`src/rtl/mask2strb.sv`:
```
// rtl/mask2strb.sv - coalesces aligned NoC store pieces into one 64-bit strobed write beat (option: MASK2STRB_ERR_CHECK_EN)

`ifndef MSG_DATA_SIZE_0B
`define MSG_DATA_SIZE_0B 3'b000
`endif
`ifndef MSG_DATA_SIZE_1B
`define MSG_DATA_SIZE_1B 3'b001
`endif
`ifndef MSG_DATA_SIZE_2B
`define MSG_DATA_SIZE_2B 3'b010
`endif
`ifndef MSG_DATA_SIZE_4B
`define MSG_DATA_SIZE_4B 3'b011
`endif
`ifndef MSG_DATA_SIZE_8B
`define MSG_DATA_SIZE_8B 3'b100
`endif

module mask2strb #(
  parameter int FLUSH_TIMEOUT = 16,
  parameter int CNT_W         = 5
) (
  input  logic        clk,
  input  logic        rst_n,
  input  logic        i_valid,
  output logic        i_ready,
  input  logic [63:0] i_addr,
  input  logic [2:0]  i_size,
  input  logic [63:0] i_data,
  input  logic        i_last,
  output logic        o_valid,
  input  logic        o_ready,
  output logic [63:0] o_addr,
  output logic [63:0] o_data,
  output logic [7:0]  o_strb,
  output logic        o_err
);

  typedef enum logic [1:0] {
    S_IDLE  = 2'd0,
    S_ACCUM = 2'd1,
    S_EMIT  = 2'd2
  } state_t;

  // Last counter value before an idle partial beat is flushed.
  localparam logic [CNT_W-1:0] C_TO_LAST = CNT_W'((FLUSH_TIMEOUT > 0) ? (FLUSH_TIMEOUT - 1) : 0);
  localparam bit               C_TO_EN   = (FLUSH_TIMEOUT != 0);

  state_t           r_state;
  state_t           w_state_nxt;
  logic [60:0]      r_line;
  logic [63:0]      r_data;
  logic [7:0]       r_strb;
  logic [CNT_W-1:0] r_cnt;

  logic [3:0]       w_len;
  logic [3:0]       w_eff_len;
  logic [2:0]       w_lane;
  logic             w_piece_err;
  logic             w_same_line;
  logic             w_accept;

  logic [7:0]       w_len_mask;
  logic [7:0]       w_piece_strb;
  logic [63:0]      w_piece_data;
  logic [63:0]      w_base_data;
  logic [7:0]       w_base_strb;
  logic [63:0]      w_new_data;
  logic [7:0]       w_new_strb;

  logic             w_ready;
  logic             w_latch_line;
  logic             w_flush_done;
  logic             w_cnt_clr;
  logic             w_cnt_inc;

  assign w_lane      = i_addr[2:0];
  assign w_same_line = (i_addr[63:3] == r_line);
  assign w_accept    = i_valid && w_ready;

  // Byte count of the incoming piece; unknown sizes contribute no bytes.
  always_comb begin
    w_len = 4'd0;
    case (i_size)
      `MSG_DATA_SIZE_0B: w_len = 4'd0;
      `MSG_DATA_SIZE_1B: w_len = 4'd1;
      `MSG_DATA_SIZE_2B: w_len = 4'd2;
      `MSG_DATA_SIZE_4B: w_len = 4'd4;
      `MSG_DATA_SIZE_8B: w_len = 4'd8;
      default:           w_len = 4'd0;
    endcase
  end

`ifdef MASK2STRB_ERR_CHECK_EN
  logic w_size_bad;
  logic w_misaligned;

  assign w_size_bad   = (i_size > `MSG_DATA_SIZE_8B);
  // A piece of n bytes must start on an n-byte boundary; 8B wraps to mask 3'b111.
  assign w_misaligned = (w_len != 4'd0) && ((w_lane & (w_len[2:0] - 3'd1)) != 3'd0);
  assign w_piece_err  = w_size_bad || w_misaligned;
`else
  assign w_piece_err  = 1'b0;
`endif

  // Faulty pieces are still consumed but leave the buffer untouched.
  assign w_eff_len = w_piece_err ? 4'd0 : w_len;

  // Piece bytes moved to their lanes; anything beyond lane 7 falls off the top.
  assign w_len_mask   = 8'hFF >> (4'd8 - w_eff_len);
  assign w_piece_strb = w_len_mask << w_lane;
  assign w_piece_data = i_data << {w_lane, 3'b000};

  // A piece accepted from IDLE starts a fresh beat, otherwise it merges over the buffer.
  always_comb begin
    w_base_data = (r_state == S_IDLE) ? 64'd0 : r_data;
    w_base_strb = (r_state == S_IDLE) ? 8'd0  : r_strb;
    w_new_data  = w_base_data;
    w_new_strb  = w_base_strb | w_piece_strb;
    for (int k = 0; k < 8; k++) begin
      if (w_piece_strb[k]) begin
        w_new_data[8*k +: 8] = w_piece_data[8*k +: 8];
      end
    end
  end

  // Next-state and handshake control for IDLE/ACCUM/EMIT.
  always_comb begin
    w_state_nxt  = r_state;
    w_ready      = 1'b0;
    w_latch_line = 1'b0;
    w_flush_done = 1'b0;
    w_cnt_clr    = 1'b0;
    w_cnt_inc    = 1'b0;
    case (r_state)
      S_IDLE: begin
        w_ready   = 1'b1;
        w_cnt_clr = 1'b1;
        if (i_valid) begin
          w_latch_line = 1'b1;
          if (!i_last) begin
            w_state_nxt = S_ACCUM;
          end else if (w_eff_len != 4'd0) begin
            w_state_nxt = S_EMIT;
          end else begin
            w_state_nxt = S_IDLE;
          end
        end
      end
      S_ACCUM: begin
        w_ready = w_same_line;
        if (i_valid && w_same_line) begin
          w_cnt_clr = 1'b1;
          if (i_last) begin
            w_state_nxt = S_EMIT;
          end
        end else if (i_valid) begin
          // A piece for another line closes the current beat; it is taken from IDLE later.
          w_cnt_clr   = 1'b1;
          w_state_nxt = S_EMIT;
        end else if (C_TO_EN && (r_cnt == C_TO_LAST)) begin
          w_cnt_clr   = 1'b1;
          w_state_nxt = S_EMIT;
        end else if (C_TO_EN) begin
          w_cnt_inc = 1'b1;
        end
      end
      S_EMIT: begin
        w_cnt_clr = 1'b1;
        if (o_ready) begin
          w_flush_done = 1'b1;
          w_state_nxt  = S_IDLE;
        end
      end
      default: begin
        w_cnt_clr   = 1'b1;
        w_state_nxt = S_IDLE;
      end
    endcase
  end

  // State register.
  always_ff @(posedge clk or negedge rst_n) begin
    if (!rst_n) begin
      r_state <= S_IDLE;
    end else begin
      r_state <= w_state_nxt;
    end
  end

  // Beat buffer: line, byte lanes and strobe.
  always_ff @(posedge clk or negedge rst_n) begin
    if (!rst_n) begin
      r_line <= 61'd0;
      r_data <= 64'd0;
      r_strb <= 8'd0;
    end else begin
      if (w_latch_line) begin
        r_line <= i_addr[63:3];
      end
      if (w_flush_done) begin
        r_data <= 64'd0;
        r_strb <= 8'd0;
      end else if (w_accept) begin
        r_data <= w_new_data;
        r_strb <= w_new_strb;
      end
    end
  end

  // Idle-cycle counter for flushing a stalled partial beat.
  always_ff @(posedge clk or negedge rst_n) begin
    if (!rst_n) begin
      r_cnt <= '0;
    end else if (w_cnt_clr) begin
      r_cnt <= '0;
    end else if (w_cnt_inc) begin
      r_cnt <= r_cnt + 1'b1;
    end
  end

`ifdef MASK2STRB_ERR_CHECK_EN
  logic r_err;

  // Sticky flag for any consumed piece that failed the size/alignment check.
  always_ff @(posedge clk or negedge rst_n) begin
    if (!rst_n) begin
      r_err <= 1'b0;
    end else if (w_accept && w_piece_err) begin
      r_err <= 1'b1;
    end
  end

  assign o_err = r_err;
`else
  assign o_err = 1'b0;
`endif

  assign i_ready = w_ready;
  assign o_valid = (r_state == S_EMIT);
  assign o_addr  = {r_line, 3'b000};
  assign o_data  = r_data;
  assign o_strb  = r_strb;

endmodule

```
`config.mk`:
```
export PLATFORM = ihp-sg13g2
export DESIGN_NAME = mask2strb
export DESIGN_NICKNAME = d
export VERILOG_FILES = /design/src/rtl/mask2strb.sv
export SDC_FILE = /design/constraint.sdc
export NUM_CORES = 1
export LEC_CHECK = 0
export ABC_AREA = 0
export ABC_CLOCK_PERIOD_IN_PS = 1500
export BUFFER_PORTS_ARGS = -buffer_cell sg13g2_buf_2
export CAP_MARGIN = 10
export CORE_ASPECT_RATIO = 0.5
export CORE_UTILIZATION = 48
export CTS_CLUSTER_SIZE = 7
export DETAILED_ROUTE_END_ITERATION = 8
export HOLD_SLACK_MARGIN = 0.12
export PLACE_DENSITY_LB_ADDON = 0.08
export SLEW_MARGIN = 20
export SYNTH_ARGS = -nofsm -noshare
export SYNTH_HDL_FRONTEND = slang
export SYNTH_SLANG_ARGS = --single-unit
```
`constraint.sdc`:
```
create_clock -name clk -period 1.5 [get_ports clk]
set_input_delay 0.15 -clock clk [delete_from_list [all_inputs] [get_ports clk]]
set_output_delay 0.15 -clock clk [all_outputs]
set_load 0.005 [all_outputs]
```
==> impl_metrics.csv, run 1 <==
group,metric,value,unit
floorplanning,initial_core_util,48.7,%
detailed_routing,routedWlPerCell,30.6,µm
synthesis,synthMuxAreaShare,14.6,%
min_path,hp-class,"in2reg",
synthesis,synth-compound-area-share,15.5,%
synthesis,yosysTopAreaCellShare,42.2,%
timing,setup_slack,-364,ps
placed_design,dp_hpwl,39100,µm
synthesis,synth.area.top_cells,"dfrbpq_1 42%, mux2_1 9.7%, nand2_1 5.3%",
critical_path,slowest_delay,220,ps
synthesis,synth_comb_area_leader,"simple AND/OR/NAND/NOR gates",
critical_path,worstSetupEndpointType,"flip-flop",
critical_path,cp.arrival,2080,ps
clock_network,cts_sinks,140,
floorplanning,die-area,48700,µm²
grt,grt_pass1_wl,75600,µm
timing,finalCritPeriodShare,124,%
pwr,power.leakage,0.784,µW
synthesis,synthSimpleGateAreaFrac,18.5,%
placed_design,dp_slack,-328,ps
critical_path,path_cells,"xor2_1 -> buf_1 -> nor4_2 -> nand4_1 -> nor3_2 -> nand3_1 -> buf_8 -> buf_16 -> a21o_2 -> buf_8 -> a22oi_1",
job,cap_viol_max_count,0,
final_layout,diodes,0,
detailed_routing,detail-route-antenna-nets,0,
synthesis,syn_avg_cell_area,16.6,µm²
final_layout,layout.nets,1767,
pwr,p_per_area,609,nW/µm²
critical_path,crit_family,"simple AND/OR/NAND/NOR gates",
clock_network,clk_path_buf_depth,3,
timing,fin_worst_skew,9.15,ps
critical_path,worst-setup-path-type,"reg2reg",
critical_path,cp-start-kind,"flip-flop",
outcome,status,"complete, but fails checks",
final_layout,drive_gt1_share,26.9,%
synthesis,yosys-top-cells-count,"140 x dfrbpq_1, 118 x nand2_1, 94 x o21ai_1",
critical_path,path_common_cell,"buf_8",
clock_network,cts-root-buf,"buf_8",
detailed_routing,routed_wirelength,50200,µm
clock_network,cts_tree,"done",
synthesis,synth-xor-area-share,3.75,%
timing,max-slew-margin-rel,83.9,%
grt,grt_antenna_before_repair,0,
outcome,violations,"max-fanout violations, negative setup slack",
floorplanning,boundaryPins,275,
synthesis,seq_area_frac_synth,42.2,%
critical_path,required,1720,ps
synthesis,ys_seq_elements,140,
synthesis,syn-cell-area,16200,µm²
synthesis,syn_inst,977,
detailed_routing,drt_iter0_drc,712,
pwr,vdd.ir_drop.worst,11.5,mV
timing,worst_pin_slew,404,ps
detailed_routing,dr.pass1.iters,5,
synthesis,ys_warn_count,1,
timing,rsz0062_at_grt,"yes",
timing,layout_min_cycle_time,1860,ps
clock_network,cts-buffers-inserted,49,
clock_network,cts_max_level,5,
final_layout,areaGrowthSynthToFinish,49.5,%
clock_network,clk_pin_slew,30,ps
grt,grt_usage,13.4,%
synthesis,synth_cell_type_count,33,
final_layout,utilization,72.8,%
synthesis,synth_top_cell_by_area,"dfrbpq_1",
grt,first_global_vias,10300,
critical_path,cpMaxStageDelayCell,"nand4_1",
floorplanning,rows,34,
floorplanning,die_w,295,µm
floorplanning,n_tap_cell,0,
detailed_routing,drc_errors,0,
timing,fmax,536,MHz
timing,hold_viol,0,
clock_network,clock_latency,370,ps
timing,setup_violations,75,
placed_design,port_buffers,270,
grt,grt_overflow,0,
floorplanning,die_h,165,µm
critical_path,cp_max_fo,5,
placed_design,gp_congestion,0.545,
synthesis,synth_most_common_cell,"dfrbpq_1",
detailed_routing,via_count,10100,
synthesis,synthFlopType,"dfrbpq_1",
critical_path,crit_buf_inv,4,
floorplanning,coreArea,33400,µm²
detailed_routing,drt-vias-per-instance,6.15,
grt,grt_start_max_net_pins,17,
timing,drv_fanout,1,
timing,maxSlewViolCount,0,
## layout make-up
cell class | instances | area (µm²)
fill | 1511 | 9080
multi-input combinational | 745 | 8780
timing repair buffer | 677 | 6980
sequential | 140 | 6870
clock buffer | 49 | 1500
inverter | 14 | 76.2
clock inverter | 12 | 65.3
tie | 4 | 29.0
## layout by cell type (no fill, tap or decap), types with 49 or more instances in the layout
master         synthesis  routed
buf_2                 23     298
buf_1                 38     259
dfrbpq_1             140     136
nand2_1              118     114
o21ai_1               94      94
mux2_1                87      87
dlygate4sd3_1          0      83
a22oi_1               61      61
nor2b_1               57      54
buf_8                  5      51
and2_1                49      49
## stage by stage
step	TNS (ps)	hold WS [ps]	power, µW	instances	cell area, µm²
after global routing	-26280	160	15400	1641	24300
after detailed placement	-15650	273	9880	1483	20400
final	-20390	163	14800	1641	24300
after floorplan	0	231	8050	980	16300
after global placement	-14080	268	9800	1482	20400
after CTS	-13230	141	14700	1634	24100
## routing by layer
metal   vias to the layer above  routed length (µm)  GRT usage (%)
Metal1                     4933                   -              -
Metal2                     4804               27000           34.4
Metal3                      343               21200           20.3
Metal4                        7                1970          0.618
Metal5                        -                  36              0
## sequential cells by signal, summed over array words and instances, names as in the netlist
register	flops
o_data	64
o_strb	8
r_cnt	5
r_line	61
r_state	2
## report_power, final
part / total, µW / switching (µW) / internal, µW
Clock: 4590 / 1410 / 3180
Sequential: 6360 / 307 / 6060
Combinational: 3840 / 1860 / 1980
Total: 14800 / 3570 / 11200
## final timing paths
kind / startpoint / to / slack (ps) / cells after the start
max: r_line[54] / o_data[35] / -360 / 11
min: i_addr[2] / o_data[49] / 160 / 3
max reg2reg: r_line[54] / o_data[35] / -360 / 11
min reg2reg: r_cnt[4] / r_cnt[4] / 280 / 2
max in group asynchronous: rst_n / r_line[57] / 500 / 5
min in group asynchronous: rst_n / r_line[18] / 500 / 3
## worst reg2reg max path, stage delays in order, from the launching register on
cell	delay (ps)
dfrbpq_2	190
xor2_1	140
buf_1	110
nor4_2	170
nand4_1	220
nor3_2	130
nand3_1	170
buf_8	140
buf_16	80
a21o_2	170
buf_8	100
a22oi_1	100
## kinds of logic (layout without fill, tap and decap cells)
kind of cell | count (synthesis) | in the layout
and+or+nand+nor | 346 | 346
other | 1 | 4
xor gates and xnor gates | 42 | 42
AOI/OAI and AO/OA | 249 | 249
buffers and inverters | 91 | 752
muxes | 108 | 108
DFF | 140 | 140
## repair_timing
item,in CTS,in global routing
hold endpoints to repair,82,0
hold buffers,83,0
setup endpoints to repair,75,75
gates resized for setup,72,26
setup buffers,8,11
pin swaps,39,24
Note: power is estimated with default switching activity, not from simulation.
==> run 2, diff against run 1 <==
--- a/config.mk
+++ b/config.mk
@@ -6,8 +6,8 @@
 export NUM_CORES = 1
 export LEC_CHECK = 0
 export ABC_AREA = 0
-export ABC_CLOCK_PERIOD_IN_PS = 1500
-export BUFFER_PORTS_ARGS = -buffer_cell sg13g2_buf_2
+export ABC_CLOCK_PERIOD_IN_PS = 2300
+export BUFFER_PORTS_ARGS = -buffer_cell sg13g2_buf_1
 export CAP_MARGIN = 10
 export CORE_ASPECT_RATIO = 0.5
 export CORE_UTILIZATION = 48
==> constraint.sdc (replaced) <==
create_clock -name clk -period 2.3 [get_ports clk]
set_input_delay 0.23 -clock clk [delete_from_list [all_inputs] [get_ports clk]]
set_output_delay 0.23 -clock clk [all_outputs]
set_load 0.005 [all_outputs]
==> impl_metrics.csv, run 2 (same netlist as run 1, synthesis figures left out) <==
group,metric,value,unit
clock_network,cts_setup_buffers,0,
placed_design,gp_congestion,0.561,
min_path,hp-class,"in2reg",
timing,setup_tns,0,ps
grt,grt_pass1_wl,68500,µm
grt,first_global_vias,9321,
final_layout,drive_gt1_share,4.78,%
timing,hold_viol,0,
placed_design,port_buffers,270,
timing,setup_violations,0,
outcome,status,"complete, but fails checks",
detailed_routing,via_count,8977,
grt,grt_usage,12.2,%
critical_path,cpMaxStageDelayCell,"dlygate4sd3_1",
detailed_routing,routedWlPerCell,32.1,µm
floorplanning,rows,34,
timing,maxSlewViolCount,0,
critical_path,slowest_delay,360,ps
timing,layout_min_cycle_time,2110,ps
clock_network,clk_pin_slew,30,ps
timing,rsz0062_at_grt,"no",
critical_path,path_common_cell,"buf_1",
outcome,violations,"max-fanout violations",
clock_network,clock_latency,370,ps
detailed_routing,drc_errors,0,
critical_path,cp_max_fo,8,
critical_path,path_cells,"dlygate4sd3_1 -> buf_1 -> xor2_1 -> nor4_1 -> nand4_1 -> nor3_2 -> nand3_1 -> buf_1 -> buf_1 -> buf_2 -> buf_2 -> o21ai_1 -> a22oi_1",
final_layout,areaGrowthSynthToFinish,29.2,%
clock_network,cts_tree,"done",
final_layout,largest_reg_flops,64,
timing,hold_ws,139,ps
critical_path,crit_buf_inv,6,
critical_path,cp-start-kind,"input port",
detailed_routing,routed_wirelength,45600,µm
clock_network,cts-buffers-inserted,49,
critical_path,cp.arrival,2340,ps
timing,fin_worst_skew,6.92,ps
clock_network,cts_max_level,5,
grt,grt_antenna_before_repair,0,
floorplanning,n_tap_cell,0,
placed_design,dp_hpwl,36600,µm
grt,grt_overflow,0,
clock_network,cts-root-buf,"buf_8",
pwr,power.leakage,0.917,µW
clock_network,cts_sinks,140,
timing,finalCritPeriodShare,91.8,%
detailed_routing,drt_iter0_drc,567,
floorplanning,die-area,48700,µm²
grt,grt_start_max_net_pins,17,
critical_path,worstSetupEndpointType,"flip-flop",
timing,max-slew-margin-rel,81.7,%
clock_network,clk_path_buf_depth,3,
pwr,vdd.ir_drop.worst,9.83,mV
detailed_routing,dr.pass1.iters,4,
detailed_routing,detail-route-antenna-nets,0,
final_layout,seq_area,6860,µm²
floorplanning,die_h,165,µm
final_layout,nFillCells,1720,
critical_path,worst-setup-path-type,"in2reg",
pwr,p_per_area,433,nW/µm²
final_layout,final_cell_mix,"387 x buf_1, 140 x dfrbpq_1, 118 x nand2_1, 94 x o21ai_1, 87 x mux2_1",
timing,fmax,474,MHz
critical_path,required,2530,ps
final_layout,multi_input_area,8510,µm²
floorplanning,initial_core_util,48.7,%
job,cap_viol_max_count,0,
timing,worst_pin_slew,458,ps
final_layout,diodes,0,
critical_path,crit_family,"buffers and inverters",
detailed_routing,drt-vias-per-instance,6.31,
final_layout,layout.nets,1549,
floorplanning,die_w,295,µm
timing,drv_fanout,1,
floorplanning,coreArea,33400,µm²
floorplanning,boundaryPins,275,
final_layout,mostFrequentLayoutCell,"buf_1",
==> run 2: cell types whose count changed in the layout (fill, tap and decap cells not counted), moves of 6 or more <==
cell           delta
buf_2           -293
buf_1           +128
a21oi_1          +22
a21oi_2          -22
buf_8            -18
dlygate4sd3_1    -18
buf_16           -11
nor4_1           +10
nor4_2           -10
buf_4             -6
==> run 2: repair_timing <==
action,in CTS,in global routing
endpoints found under the hold margin,65,0
gates resized for setup,0,1
setup endpoints to repair,0,4
hold buffers,65,0
==> run 2: layer usage <==
layer	global-route usage, %	wire length, µm	share of wire, %
Metal2	31.1	24600	54
Metal3	19.0	19600	43
Metal4	0.118	1440	3.2
Metal5	0	0	0
==> run 2: power breakdown <==
part / switching (µW) / internal [µW] / total, µW
logic: 948 / 908 / 1860
clock network: 940 / 2080 / 3020
registers: 269 / 3950 / 4210
total: 2160 / 6930 / 9090
==> run 2: through the flow <==
stage | power [µW] | util, % | instance area (µm²) | worst slack [ps] | std cells
finish | 9090 | 62.9 | 21000 | 189 | 1423
global route | 9440 | 62.9 | 21000 | 33.4 | 1423
CTS | 9090 | 62.9 | 21000 | 136 | 1423
detailed placement | 6010 | 55.0 | 18400 | 134 | 1297
global placement | 5980 | 55.0 | 18400 | 187 | 1297
floorplan | 5250 | - | 16300 | 933 | 980
==> run 2: worst paths after layout <==
check	end	cells after the start	start	slack, ps
max reg2reg	o_data[13]	11	r_line[54]	320
min	o_data[8]	3	i_data[8]	140
min in group asynchronous	r_line[31]	1	rst_n	200
max in group asynchronous	o_data[27]	4	rst_n	1360
min reg2reg	r_cnt[4]	2	r_cnt[4]	270
max	o_data[13]	13	i_addr[61]	190
==> run 2: cell type report <==
| type | count | share of cell area (%) |
|---|---|---|
| Clock buffer | 49 | 7.17 |
| Clock inverter | 12 | 0.311 |
| Inverter | 14 | 0.363 |
| Multi-Input combinational cell | 745 | 40.6 |
| Sequential cell | 140 | 32.7 |
| Tie cell | 4 | 0.138 |
| Timing Repair Buffer | 459 | 18.8 |
==> run 2: worst reg2reg max path, delay by kind of cell, from the launching register on <==
family	cells	stage delay, ps
AND/OR/NAND/NOR	4	680
buffers and inverters	4	620
AO/OA/AOI/OAI	2	210
flip-flops	1	190
XOR/XNOR	1	140
